**config.mk**
```make
export PLATFORM = ihp-sg13g2
export DESIGN_NAME = mul_iter_xunit
export DESIGN_NICKNAME = d
export VERILOG_FILES = /design/src/rtl/mul_iter_xunit.sv
export SDC_FILE = /design/constraint.sdc
export NUM_CORES = 1
export LEC_CHECK = 0
export ABC_AREA = 1
export ABC_CLOCK_PERIOD_IN_PS = 5900
export BUFFER_PORTS_ARGS = -buffer_cell sg13g2_buf_2
export CAP_MARGIN = 10
export CORE_AREA = 25 25 231 234
export CTS_BUF_LIST = sg13g2_buf_2 sg13g2_buf_4 sg13g2_buf_8
export DETAILED_ROUTE_END_ITERATION = 8
export DIE_AREA = 0 0 256 259
export PLACE_DENSITY_LB_ADDON = 0.2
export RECOVER_POWER = 100
export SKIP_LAST_GASP = 1
export SLEW_MARGIN = 20
export SYNTH_ARGS = -nofsm -noshare
export SYNTH_HDL_FRONTEND = slang
export SYNTH_SLANG_ARGS = --single-unit
```
**constraint.sdc**
```tcl
create_clock -name clk -period 5.9 [get_ports clk]
set_clock_uncertainty 0.05 [all_clocks]
set_input_delay 1.18 -clock clk [delete_from_list [all_inputs] [get_ports clk]]
set_output_delay 1.18 -clock clk [all_outputs]
set_load 0.02 [all_outputs]
```
**src/rtl/mul_iter_xunit.sv**
```systemverilog
// Iterative RV32M multiply pipe: radix-2 shift-add over 32 cycles, result held
// on a val/rdy port toward writeback until granted.
module mul_iter_xunit #(
    parameter int p_seq_num_bits = 5
) (
    input  logic                      clk,
    input  logic                      rst,
    input  logic                      d_val,
    output logic                      d_rdy,
    input  logic [31:0]               d_pc,
    input  logic [p_seq_num_bits-1:0] d_seq_num,
    input  logic [31:0]               d_op1,
    input  logic [31:0]               d_op2,
    input  logic [4:0]                d_waddr,
    input  logic [1:0]                d_uop,
    output logic                      w_val,
    input  logic                      w_rdy,
    output logic [31:0]               w_pc,
    output logic [p_seq_num_bits-1:0] w_seq_num,
    output logic [4:0]                w_waddr,
    output logic [31:0]               w_wdata,
    output logic                      w_wen
);

    typedef enum logic [1:0] {
        ST_IDLE,
        ST_CALC,
        ST_DONE
    } state_t;

    state_t r_state;
    state_t w_state_next;

    logic [4:0]                r_cnt;
    logic [63:0]               r_mcand;
    logic [31:0]               r_mplier;
    logic [63:0]               r_acc;
    logic                      r_neg;
    logic [31:0]               r_pc;
    logic [p_seq_num_bits-1:0] r_seq_num;
    logic [4:0]                r_waddr;
    logic [1:0]                r_uop;

    logic        w_accept;
    logic        w_op1_neg;
    logic        w_op2_neg;
    logic [31:0] w_abs1;
    logic [31:0] w_abs2;
    logic [63:0] w_acc_sum;
    logic [63:0] w_acc_final;

    assign w_accept = (r_state == ST_IDLE) && d_val;

    // op1 is signed for MULH/MULHSU, op2 only for MULH; magnitudes feed the unsigned datapath.
    assign w_op1_neg = ((d_uop == 2'd1) || (d_uop == 2'd2)) && d_op1[31];
    assign w_op2_neg = (d_uop == 2'd1) && d_op2[31];
    assign w_abs1    = w_op1_neg ? (32'd0 - d_op1) : d_op1;
    assign w_abs2    = w_op2_neg ? (32'd0 - d_op2) : d_op2;

    assign w_acc_sum   = r_acc + (r_mplier[0] ? r_mcand : 64'd0);
    assign w_acc_final = ((r_cnt == 5'd31) && r_neg) ? (64'd0 - w_acc_sum) : w_acc_sum;

    always_ff @(posedge clk) begin
        if (rst) begin
            r_state <= ST_IDLE;
        end else begin
            r_state <= w_state_next;
        end
    end

    always_comb begin
        w_state_next = r_state;
        case (r_state)
            ST_IDLE: if (d_val) w_state_next = ST_CALC;
            ST_CALC: if (r_cnt == 5'd31) w_state_next = ST_DONE;
            ST_DONE: if (w_rdy) w_state_next = ST_IDLE;
            default: w_state_next = ST_IDLE;
        endcase
    end

    always_ff @(posedge clk) begin
        if (rst) begin
            r_cnt <= 5'd0;
        end else if (w_accept) begin
            r_cnt <= 5'd0;
        end else if (r_state == ST_CALC) begin
            r_cnt <= r_cnt + 5'd1;
        end
    end

    // Datapath registers carry no reset; they are always rewritten on accept.
    always_ff @(posedge clk) begin
        if (w_accept) begin
            r_pc      <= d_pc;
            r_seq_num <= d_seq_num;
            r_waddr   <= d_waddr;
            r_uop     <= d_uop;
            r_mcand   <= {32'd0, w_abs1};
            r_mplier  <= w_abs2;
            r_neg     <= w_op1_neg ^ w_op2_neg;
            r_acc     <= 64'd0;
        end else if (r_state == ST_CALC) begin
            r_acc    <= w_acc_final;
            r_mcand  <= {r_mcand[62:0], 1'b0};
            r_mplier <= {1'b0, r_mplier[31:1]};
        end
    end

    assign d_rdy     = (r_state == ST_IDLE) && !rst;
    assign w_val     = (r_state == ST_DONE);
    assign w_wen     = w_val;
    assign w_pc      = r_pc;
    assign w_seq_num = r_seq_num;
    assign w_waddr   = r_waddr;
    assign w_wdata   = (r_uop == 2'd0) ? r_acc[31:0] : r_acc[63:32];

endmodule
```
---- Yosys cells after proc, flatten, opt, wreduce, memory -nomap -nowiden ----
Index checks and enable logic that the tools add are counted.
word-level totals
  word-level logic and storage cells ...... 50
  output and inout bits ................... 77
  input port bits ......................... 112
  bits in registers ....................... 212
cells by class
  eq/ne operators ......................... 8
  bitwise gates (word level) .............. 1
  muxes and demuxes ....................... 13
  add/subtract/negate cells ............... 5
  reduce and logical (&&, ||, !) cells .... 12
operators by type and width
  kind                     number
  $mux W32                 7
  $mux W64                 2
  $add A64 B64 Y64         1
  $sub A1 B32 Y32 const A  2
  $sub A1 B64 Y64 const A  1
  $mux W2                  3
  $pmux W2 S3              1
  $add A5 B1 Y5 const B    1
  $eq A5 B5 Y1 const B     1
  $logic_and A1 B1 Y1      5
  $eq A2 B1 Y1 const B     2
  $eq A2 B2 Y1 const B     2
  $logic_not A2 Y1         2
  $ne A2 B2 Y1 const B     2
  $reduce_and A3 Y1        1
  $ne A2 B1 Y1 const B     1
  $reduce_bool A2 Y1       1
  $reduce_or A2 Y1         1
  $logic_not A1 Y1         1
  $logic_or A1 B1 Y1       1
  $xor A1 B1 Y1            1

---- Depth between registers and ports, before layout ----
Gate-level depths: netlist of the first run.
  depth in word-level cells ............... 5
  depth in mapped cells ................... 60
  depth with buffers taken out ............ 59

---- Worst setup path before layout of the first run ----
No wires, ideal clock.
  path kind ............................... register to register
  from .................................... reg r_mplier[0]
  to ...................................... reg r_acc[63]
  cell stages (with the launch flop) ...... 45
  period minus slack after synthesis ...... 4310 ps
  setup slack ............................. 1590 ps
  path buffers ............................ 2
  arrival time ............................ 4141 ps
  required time ........................... 5731 ps
  cells stage by stage .................... dfrbpq_1 -> buf_16 -> nand2_2 -> nor2_2 -> nand2b_1 -> xor2_1 -> nand2_2 -> nor2_2 -> nand2_2 -> nand2b_2 -> nor2_2 -> nand2_2 -> nor2_2 -> nand2_2 -> nor2_2 -> nand2_2 -> nor2_2 -> nand2_2 -> [9 not listed] -> nand4_1 -> nor3_2 -> nand3_1 -> nor3_2 -> nand3_1 -> nor3_2 -> nand3_1 -> nor3_2 -> nand4_1 -> buf_4 -> nor3_2 -> nand2_2 -> nand2_2 -> nand3_1 -> nand2_1 -> nand2_2 -> nand3_1 -> nand2_2
between the ends
  cells in the longest elaborated chain, start to end .. 4
ends and longest elaborated chain
  item                    RTL line  source
  from (decl)             36        logic [31:0] r_mplier;
  from (signal assigned)  99        r_mplier <= w_abs2;
  from (signal assigned)  105       r_mplier <= {1'b0, r_mplier[31:1]};
  $mux W64 (*)            60        assign w_acc_sum = r_acc + (r_mplier[0] ? r_mcand : 64'd0);
  $add A64 B64 Y64 (*)    60
  $sub A1 B64 Y64         61        assign w_acc_final = ((r_cnt == 5'd31) && r_neg) ? (64'd0 - w_acc_sum) : w_acc_sum;
  $mux W64 (*)            61
  to (signal assigned)    103       r_acc <= w_acc_final;
  to (decl)               37        logic [63:0] r_acc;
Mark *: on every way between the ends. The rest lies on a longest branch, timed or not.
A chain may end at the register's enable or synchronous reset.

---- Worst setup path in the final report of the first run ----
Same ends and word-level chain as after synthesis.

==> reports/qor.yml, run 1 <==
drc_errors: 0
dieWidth_um: 256
regToRegSetupSlack_ns: 0.58
clock_latency_ns: 0.28
wl_per_cell_um: 23.41
nets: 2479
initial_utilization_pct: 61.02
crit_arrival_ns: 5.43
dieArea_um2: 66300
holdCritStartpoint: "r_mcand[42]"
n_fill_cell: 2157
io_buffer_count: 188
setup_tns_ns: 0
synth_area_leaders: "dfrbpq_1 (41%), o21ai_1 (9.4%), nand2_1 (7.9%)"
vias: 13525
path_delay_family: "simple AND/OR/NAND/NOR gates"
grt_use_total_pct: 10.95
ff2ff_path_depth: 39
drv_cap: 0
cts_setup_buffers: 0
worstPathMaxFanout: 8
slowest_delay_ns: 0.27
peakVddDrop_uv: 1867
critPathCaptureType: "flop"
start_kind: "flop"
grt_max_degree: 9
ys_types: 36
ctsHoldBuffers: 0
min_period_over_period_pct: 90.23
n_tap_cell: 0
ys_ff_latch: 212
crit_type: "flop to flop"
routed_wl_um: 55400
cts_buffers: 32
cts_root_buffer: "buf_8"
synthCells: 1921
crit_required_ns: 6.01
grt_pass1_vias: 13414
dp_hpwl_um: 46310
drtIter0Drc: 837
ys_seq_area_share_pct: 40.59
status: "finished clean"
clock_path_buffers: 3
synth_common_cells: "nand2_1 (280), o21ai_1 (264), inv_1 (261)"
fp-row-count: 54
whs_ns: 0.2378
antenna_cells: 0
synthesis.yosys.warnings: 1
routabilityCongestion: 0.5791
pin_count: 189
cts_tree: "built"
slew-limit-headroom_pct: 76.09
worstReg2RegEnd: "r_acc[63]"
min-delay-path-class: "flop to flop"
synth_area_leader_cell: "dfrbpq_1"
die_y_um: 259
synth_ff_type: "dfrbpq_1"
cp_common_cell: "nor3_2"
hold_viol_final: 0
htree_num_levels: 2
worst_pin_slew_ns: 0.5994
syn_to_final_growth_pct: 15.17
netlist_area_um2: 25590
clock-sinks: 212
synth_top_area_share_pct: 40.59
core-area_um2: 41930
period_needed_ns: 5.324
grt_first_pass_wirelength_um: 86260
vias_per_cell: 5.714
rsz0062_at_grt: "no"
pre_cts_ws_ns: 0.6786
leakagePower_nw: 902.1
whs_path_depth: 2
drive_above_1_share_pct: 7.985
path_buf_inv: 3
antenna_found_initial: 0
syn_area_per_cell_um2: 13.32
timing.fmax_mhz: 187.8
cpMaxStageDelayCell: "dfrbpq_1"
synth_most_common_cell: "nand2_1"
drt_first_pass_iters: 5
power_density_nw_per_um2: 142.2
drv_fanout: 0
setup_viol: 0
layout_setup_ws_ns: 0.5762
clkSlewWorstSetupHoldPaths_ns: 0.03
r2r-start: "r_mplier[0]"
postRouteAntennaNets: 0
post-route-util_pct: 70.28
gr-total-overflow: 0
min_to: "r_mcand[42]"
postCtsResizedCells: 0
finalMaxSlewViolations: 0
[state kept, by name (all words and copies together) (netlist names)]
register / flops
w_waddr: 5
r_cnt: 5
r_state: 2
w_seq_num: 5
r_acc: 64
r_mplier: 32
r_neg: 1
r_mcand: 64
r_uop: 2
w_pc: 32
[layout make-up]
type / instances / area [µm²] / share of cell area (%)
clock buffer: 33 / 778.4 / 2.641
inverter: 263 / 1437 / 4.876
sequential: 212 / 10390 / 35.24
tie: 212 / 1539 / 5.220
timing repair buffer: 293 / 2324 / 7.886
multi-input combinational: 1353 / 13000 / 44.10
clock inverter: 1 / 10.89 / 0.03694
[cells by family (layout without fill, tap and decap cells)]
logic type      after synthesis  count (layout)  share of synthesized area (%)
flops                       212             212                          40.59
other cells                   1             212                        0.02836
mux                          43              43                          3.049
xor+xnor                    151             151                          8.566
compound gates              473             473                          17.49
buf+inv                     355             590                          8.566
simple gates                686             686                          21.71
[per-layer routing]
metal	up-vias	routed length, µm	GRT usage, %
Metal5	-	7	0
Metal4	4	3152	0.7028
Metal3	464	24990	17.70
Metal2	5966	27250	26.40
Metal1	7091	-	-
[worst register-to-register path: cells and delay by family (launching register included)]
family	cells	stage delay [ns]
AO/OA/AOI/OAI	1	0.18
AND/OR/NAND/NOR	34	4.13
buffers and inverters	3	0.40
XOR/XNOR	1	0.15
flip-flops	1	0.27
[worst max path at each step]
stage / start / endpoint / slack (ns) / cells past startpoint
CTS: r_mplier[0] / r_acc[63] / 0.66 / 39
floorplan: r_mplier[0] / r_acc[63] / 1.59 / 44
global placement: r_mplier[0] / r_acc[63] / 0.89 / 41
finish: r_mplier[0] / r_acc[63] / 0.58 / 39
global route: r_mplier[0] / r_acc[58] / 0.02 / 40
detailed placement: r_mplier[0] / r_acc[63] / 0.68 / 39
[cells in the final DEF, fill, tap and decap left out, types with 25 or more instances in the layout]
cell type,count
nand2_1,282
buf_1,184
buf_2,109
mux2_1,43
nand2b_1,25
dfrbpq_1,212
a22oi_1,63
inv_1,262
nor2_1,186
tiehi,212
nand3_1,48
a21oi_1,129
nor3_1,64
xnor2_1,87
nand2_2,25
xor2_1,64
o21ai_1,264
buf_8,33
[report_power, final]
part	switching, mW	total [mW]	internal, mW
combinational	0.637	0.977	0.340
clock	0.358	0.773	0.414
sequential	0.152	2.44	2.29
[through the flow]
stage	instances	total power, mW	cell area (µm²)
after floorplan	2132	3.104	27120
after global placement	2333	3.403	28840
after detailed placement	2333	3.438	28840
after CTS	2367	4.206	29630
after global routing	2367	4.385	29470
final	2367	4.191	29470
Power figures use the tool's default switching activity.
==> run 2, diff against run 1 <==
--- a/config.mk
+++ b/config.mk
@@ -9,10 +9,10 @@
 export ABC_CLOCK_PERIOD_IN_PS = 5900
 export BUFFER_PORTS_ARGS = -buffer_cell sg13g2_buf_2
 export CAP_MARGIN = 10
-export CORE_AREA = 25 25 231 234
+export CORE_AREA = 20 20 226 229
 export CTS_BUF_LIST = sg13g2_buf_2 sg13g2_buf_4 sg13g2_buf_8
 export DETAILED_ROUTE_END_ITERATION = 8
-export DIE_AREA = 0 0 256 259
+export DIE_AREA = 0 0 246 249
 export PLACE_DENSITY_LB_ADDON = 0.2
 export RECOVER_POWER = 100
 export SKIP_LAST_GASP = 1
==> run 2 against run 1 <==
Total power fell by 0.35%; via count fell by 1.3%; cell count rose by 0.21%; largest cell class unchanged.
==> reports/qor.yml, run 2 (synthesized netlist as in run 1, its figures left out) <==
nets: 2484  # +0.20%
io_buffer_count: 188  # unchanged
pin_count: 189  # unchanged
crit_required_ns: 6.00  # about the same
htree_num_levels: 2  # unchanged
layout_common_cells: "nand2_1 (281), o21ai_1 (264), inv_1 (261)"
whs_path_depth: 2  # unchanged
drive_above_1_share_pct: 8.094  # +0.11 points
power_density_nw_per_um2: 141.5  # -0.51%
period_needed_ns: 5.381  # +0.05694 ns
dieWidth_um: 246  # -3.9%
layout_setup_ws_ns: 0.5192  # -0.05694 ns
finalMaxSlewViolations: 0  # unchanged
grt_use_total_pct: 11.40  # +0.45 points
worst_pin_slew_ns: 0.3410  # -0.2583 ns
gr-total-overflow: 0  # unchanged
drtIter0Drc: 792  # -5.4%
grt_first_pass_wirelength_um: 83940  # -2.7%
drc_errors: 0  # unchanged
grt_pass1_vias: 13281  # -0.99%
dp_hpwl_um: 44740  # -3.4%
critPathCaptureType: "flop"
antenna_found_initial: 0  # unchanged
vias_per_cell: 5.629  # -1.5%
regToRegSetupSlack_ns: 0.52  # -0.06 ns
whs_ns: 0.2386  # +0.0007710 ns
routabilityCongestion: 0.5977  # +3.2%
n_tap_cell: 0  # unchanged
peakVddDrop_uv: 3409  # +83%
cpMaxStageDelayCell: "dfrbpq_1"
die_y_um: 249  # -3.9%
clock-sinks: 212  # unchanged
crit_type: "flop to flop"
cts_buffers: 32  # unchanged
min-delay-path-class: "flop to flop"
clkSlewWorstSetupHoldPaths_ns: 0.03  # about the same
fp-row-count: 54  # unchanged
cts_tree: "built"
clock_path_buffers: 3  # unchanged
vias: 13352  # -1.3%
n_fill_cell: 2171  # +0.65%
slew-limit-headroom_pct: 86.40  # +10 points
syn_to_final_growth_pct: 15.36
drt_first_pass_iters: 5  # unchanged
post-route-util_pct: 70.40  # +0.12 points
layout_commonest_cell: "nand2_1"
dieArea_um2: 61250  # -7.6%
hold_viol_final: 0  # unchanged
ctsHoldBuffers: 0  # unchanged
reg_top3: "r_acc x64, r_mcand x64"
clock_latency_ns: 0.28  # about the same
initial_utilization_pct: 61.02  # unchanged
status: "finished clean"
core-area_um2: 41930  # unchanged
pre_cts_ws_ns: 0.5458  # -0.1328 ns
slowest_delay_ns: 0.29  # +0.02 ns
drv_cap: 0  # unchanged
cp_common_cell: "nand2_2"
cts_root_buffer: "buf_8"
wl_per_cell_um: 22.60  # -3.5%
postRouteAntennaNets: 0  # unchanged
setup_viol: 0  # unchanged
leakagePower_nw: 897.6  # -0.50%
drv_fanout: 0  # unchanged
timing.fmax_mhz: 185.8  # -1.1%
routed_wl_um: 53600  # -3.3%
grt_max_degree: 9  # unchanged
crit_arrival_ns: 5.48  # +0.05 ns
worstPathMaxFanout: 8  # unchanged
min_period_over_period_pct: 91.20  # +0.97 points
ff2ff_path_depth: 45  # +15%
start_kind: "flop"
antenna_cells: 0  # unchanged
==> run 2: final cells by class <==
type / instances / area (µm²) / share of cell area (%)
clock buffer: 33 / 778.4 / 2.637
clock inverter: 1 / 10.89 / 0.03688
inverter: 263 / 1439 / 4.874
multi-input combinational: 1353 / 13000 / 44.04
sequential: 212 / 10390 / 35.18
tie: 212 / 1539 / 5.212
timing repair buffer: 298 / 2368 / 8.020
==> run 2: final timing paths <==
check | startpoint | end
setup / recovery | r_mplier[0] | r_acc[58]
setup reg to reg | r_mplier[0] | r_acc[58]
hold / removal | r_mcand[54] | r_mcand[54]
hold reg to reg | r_mcand[54] | r_mcand[54]
==> run 2: routing by layer <==
layer	global-route usage, %	wire [µm]
Metal2	28.63	27300
Metal3	17.70	23080
Metal4	0.5538	3204
Metal5	0	16
==> run 2: repair_timing <==
item | 4_1_cts | 5_1_grt
resized for setup | 0 | 0
setup buffers | 0 | 3
setup endpoints to repair | 0 | 6
endpoints found under the hold margin | 0 | 0
==> run 2: power by group <==
part | switching [mW] | internal [mW] | total (mW)
clock | 0.358 | 0.414 | 0.772
sequential | 0.149 | 2.29 | 2.44
combinational | 0.625 | 0.341 | 0.966
total | 1.13 | 3.04 | 4.18
==> run 2: critical path: cells and delay by family, from the launching register on <==
kind,cells,cell delay [ns]
DFF,1,0.29
and+or+nand+nor,34,3.76
buffers and inverters,4,0.51
xor gates and xnor gates,1,0.17
AOI/OAI and AO/OA,6,0.52
==> run 2: stage by stage <==
step	std cells	setup TNS [ns]	cell area [µm²]	total power, mW
after floorplan	2132	0	27120	3.104
after global placement	2335	0	28850	3.392
after detailed placement	2335	0	28850	3.427
after CTS	2369	0	29640	4.191
after global routing	2372	-0.03401	29520	4.368
final	2372	0	29520	4.177
==> run 3, diff against run 2 <==
--- a/config.mk
+++ b/config.mk
@@ -5,14 +5,13 @@
 export SDC_FILE = /design/constraint.sdc
 export NUM_CORES = 1
 export LEC_CHECK = 0
-export ABC_AREA = 1
 export ABC_CLOCK_PERIOD_IN_PS = 5900
 export BUFFER_PORTS_ARGS = -buffer_cell sg13g2_buf_2
 export CAP_MARGIN = 10
-export CORE_AREA = 20 20 226 229
+export CORE_AREA = 20 20 284 287
 export CTS_BUF_LIST = sg13g2_buf_2 sg13g2_buf_4 sg13g2_buf_8
 export DETAILED_ROUTE_END_ITERATION = 8
-export DIE_AREA = 0 0 246 249
+export DIE_AREA = 0 0 304 307
 export PLACE_DENSITY_LB_ADDON = 0.2
 export RECOVER_POWER = 100
 export SKIP_LAST_GASP = 1
==> run 3 against run 2 <==
Clock power increased by 2%; via count increased by 42%; setup slack better by 0.53 ns; sequential cell count is the same; count of clock-buffer cells in the layout stayed put; wire length rose by 46%; fmax rose by 11%; synthesized cell count up 39%; core utilization down 16 points; sequential share of layout area fell by 7.2 points; worst hold slack better by 0.015 ns; total power up 11%; largest power group unchanged.
==> reports/qor.yml, run 3 <==
status: "finished clean"
slowest_delay_ns: 0.48  # +0.19 ns
critPathCaptureType: "flop"
ys_seq_area_share_pct: 30.05  # -11 points
gr-total-overflow: 0  # unchanged
ctsHoldBuffers: 0  # unchanged
n_fill_cell: 4121  # +90%
min_to: "r_mcand[63]"
drc_errors: 0  # unchanged
clock_path_buffers: 3  # unchanged
dp_hpwl_um: 63710  # +42%
syn_to_final_growth_pct: 7.569
setup_viol: 0  # unchanged
ys_types: 38  # +5.6%
clock-sinks: 212  # unchanged
wl_per_cell_um: 26.04  # +15%
synth_top_area_share_pct: 30.05  # -11 points
grt_max_degree: 9  # unchanged
dieArea_um2: 93330  # +52%
synth_common_cells: "o21ai_1 (343), buf_1 (243), nand2_1 (232)"
setup_tns_ns: 0  # unchanged
cts_buffers: 32  # unchanged
synth_area_leaders: "dfrbpq_1 (30%), o21ai_1 (9.0%), xnor2_1 (5.6%)"
rsz0062_at_grt: "no"
whs_path_depth: 2  # unchanged
worstPathMaxFanout: 8  # unchanged
core-area_um2: 68730  # +64%
grt_first_pass_wirelength_um: 122100  # +45%
antenna_cells: 0  # unchanged
cts_root_buffer: "buf_8"
dieWidth_um: 304  # +24%
min_period_over_period_pct: 82.17  # -9.0 points
hold_viol_final: 0  # unchanged
r2r-start: "r_mplier[0]"
netlist_area_um2: 34570  # +35%
ys_ff_latch: 212  # unchanged
routed_wl_um: 78040  # +46%
grt_use_total_pct: 10.67  # -0.73 points
p_int_mw: 3.188  # +4.8%
register_area_um2: 10390  # unchanged
synthCells: 2663  # +39%
drv_fanout: 0  # unchanged
pwr-share-clk_pct: 17.0  # -1.5 points
crit_type: "flop to flop"
n_tap_cell: 0  # unchanged
antenna_found_initial: 0  # unchanged
period_needed_ns: 4.848  # -0.5329 ns
nets: 3108  # +25%
vias_per_cell: 6.329  # +12%
power_density_nw_per_um2: 124.4  # -12%
combPwrFrac_pct: 31.2  # +8.1 points
worst_pin_slew_ns: 0.6239  # +0.2828 ns
path_delay_family: "simple AND/OR/NAND/NOR gates"
layout_common_cells: "o21ai_1 (343), buf_1 (328), nand2_1 (233)"
min-delay-path-class: "flop to flop"
clock_latency_ns: 0.29  # about the same
netSwitchingFraction_pct: 31.01  # +3.9 points
vias: 18968  # +42%
synth_most_common_cell: "o21ai_1"
slew-limit-headroom_pct: 75.12  # -11 points
syn_area_per_cell_um2: 12.98  # -2.6%
crit_chain: "buf_1, buf_1, buf_1, buf_1, o21ai_1, a21o_1, a21oi_1, nand3_1, a21o_1, nand2b_1, xnor2_1, or4_1, nor4_1, nand4_1, or3_1, nor3_2, nand4_1, nor3_1, nand3_1, mux4_1, or4_1"
drt_first_pass_iters: 5  # unchanged
timing.fmax_mhz: 206.3  # +11%
crit_arrival_ns: 4.96  # -0.52 ns
reg_top3: "r_acc x64, r_mcand x64"
path_buf_inv: 4  # unchanged
cpMaxStageDelayCell: "nand4_1"
postRouteAntennaNets: 0  # unchanged
io_buffer_count: 188  # unchanged
multi_input_area_um2: 20440  # +57%
leakagePower_nw: 2090  # +130%
synth_area_leader_cell: "dfrbpq_1"
routabilityCongestion: 0.5676  # -5.0%
pwr-share-seq_pct: 51.8  # -6.6 points
cp_common_cell: "buf_1"
ff2ff_path_depth: 21  # -53%
synthesis.yosys.warnings: 1  # unchanged
pin_count: 189  # unchanged
cts_setup_buffers: 0  # unchanged
crit_required_ns: 6.01  # about the same
netSwitchingPower_mw: 1.434  # +27%
cts_tree: "built"
drive_above_1_share_pct: 4.972  # -3.1 points
grt_pass1_vias: 18895  # +42%
holdCritStartpoint: "r_mcand[63]"
postCtsResizedCells: 0  # unchanged
peakVddDrop_uv: 4507  # +32%
die_y_um: 307  # +23%
start_kind: "flop"
synth_ff_type: "dfrbpq_1"
cp.depth: 21  # -53%
worstReg2RegEnd: "r_acc[63]"
htree_num_levels: 2  # unchanged
initial_utilization_pct: 50.29  # -11 points
drtIter0Drc: 1177  # +49%
clkSlewWorstSetupHoldPaths_ns: 0.04  # about the same
regToRegSetupSlack_ns: 1.05  # +0.53 ns
layout_commonest_cell: "o21ai_1"
fp-row-count: 69  # +28%
finalMaxSlewViolations: 0  # unchanged
post-route-util_pct: 54.10  # -16 points
drv_cap: 0  # unchanged
run 3: per-layer routing:
layer | wire length (µm) | track usage, % | share of wire, %
Metal5 | 43 | 0 | 0.055
Metal3 | 35300 | 17.24 | 45
Metal2 | 38880 | 25.92 | 50
Metal4 | 3813 | 0.4913 | 4.9
run 3: cells by family (layout without fill, tap and decap cells):
family                 after synthesis  count (layout)  synth area share (%)
AO/OA/AOI/OAI                      740             740                 21.63
XOR/XNOR                           258             258                 10.84
buffers and inverters              472             595                 10.59
flip-flops                         212             212                 30.05
multiplexers                        69              69                 3.680
other                                1             212               0.02100
AND/OR/NAND/NOR                    911             911                 23.19
run 3: layout make-up:
| cell class | count | area share, % |
|---|---|---|
| clock buffers | 33 | 2.093 |
| tie cells | 212 | 4.138 |
| inverters | 126 | 1.844 |
| repair buffers | 434 | 8.988 |
| flip-flops and latches | 212 | 27.93 |
| clock inverters | 2 | 0.03904 |
| multi-input cells | 1978 | 54.97 |
run 3: metrics by stage:
step	setup WS, ns	area [µm²]	power, mW	std cells	hold WS, ns
6_report	1.052	37180	4.624	2997	0.2536
3_5_place_dp	1.323	36610	3.853	2962	0.2413
5_1_grt	0.6743	37180	4.868	2997	0.2688
2_1_floorplan	2.086	36100	3.504	2874	0.2214
3_3_place_gp	1.420	36610	3.815	2962	0.2388
4_1_cts	1.294	37410	4.645	2997	0.2510
run 3: worst register-to-register path, stage delays in order (launching register included):
cell	delay (ns)
dfrbpq_1	0.23
buf_1	0.15
buf_1	0.16
buf_1	0.18
buf_1	0.18
o21ai_1	0.07
a21o_1	0.13
a21oi_1	0.16
nand3_1	0.14
a21o_1	0.18
nand2b_1	0.09
xnor2_1	0.14
or4_1	0.23
nor4_1	0.41
nand4_1	0.48
or3_1	0.27
nor3_2	0.27
nand4_1	0.39
nor3_1	0.26
nand3_1	0.15
mux4_1	0.20
or4_1	0.20
run 3: worst max path at each step:
stage / from / endpoint / slack [ns]
2_1_floorplan: d_op2[1] / r_mplier[30] / 2.09
4_1_cts: r_mplier[0] / r_acc[63] / 1.29
3_3_place_gp: r_mplier[0] / r_acc[63] / 1.42
5_1_grt: r_mplier[0] / r_acc[63] / 0.67
3_5_place_dp: r_mplier[0] / r_acc[63] / 1.32
6_report: r_mplier[0] / r_acc[63] / 1.05
run 3: power groups by stage:
stage	sequential [mW]	clock [mW]	combinational, mW
floorplan	2.31	0	1.20
global placement	2.41	0	1.41
detailed placement	2.42	0	1.44
CTS	2.40	0.804	1.45
global route	2.42	0.856	1.59
finish	2.40	0.785	1.44
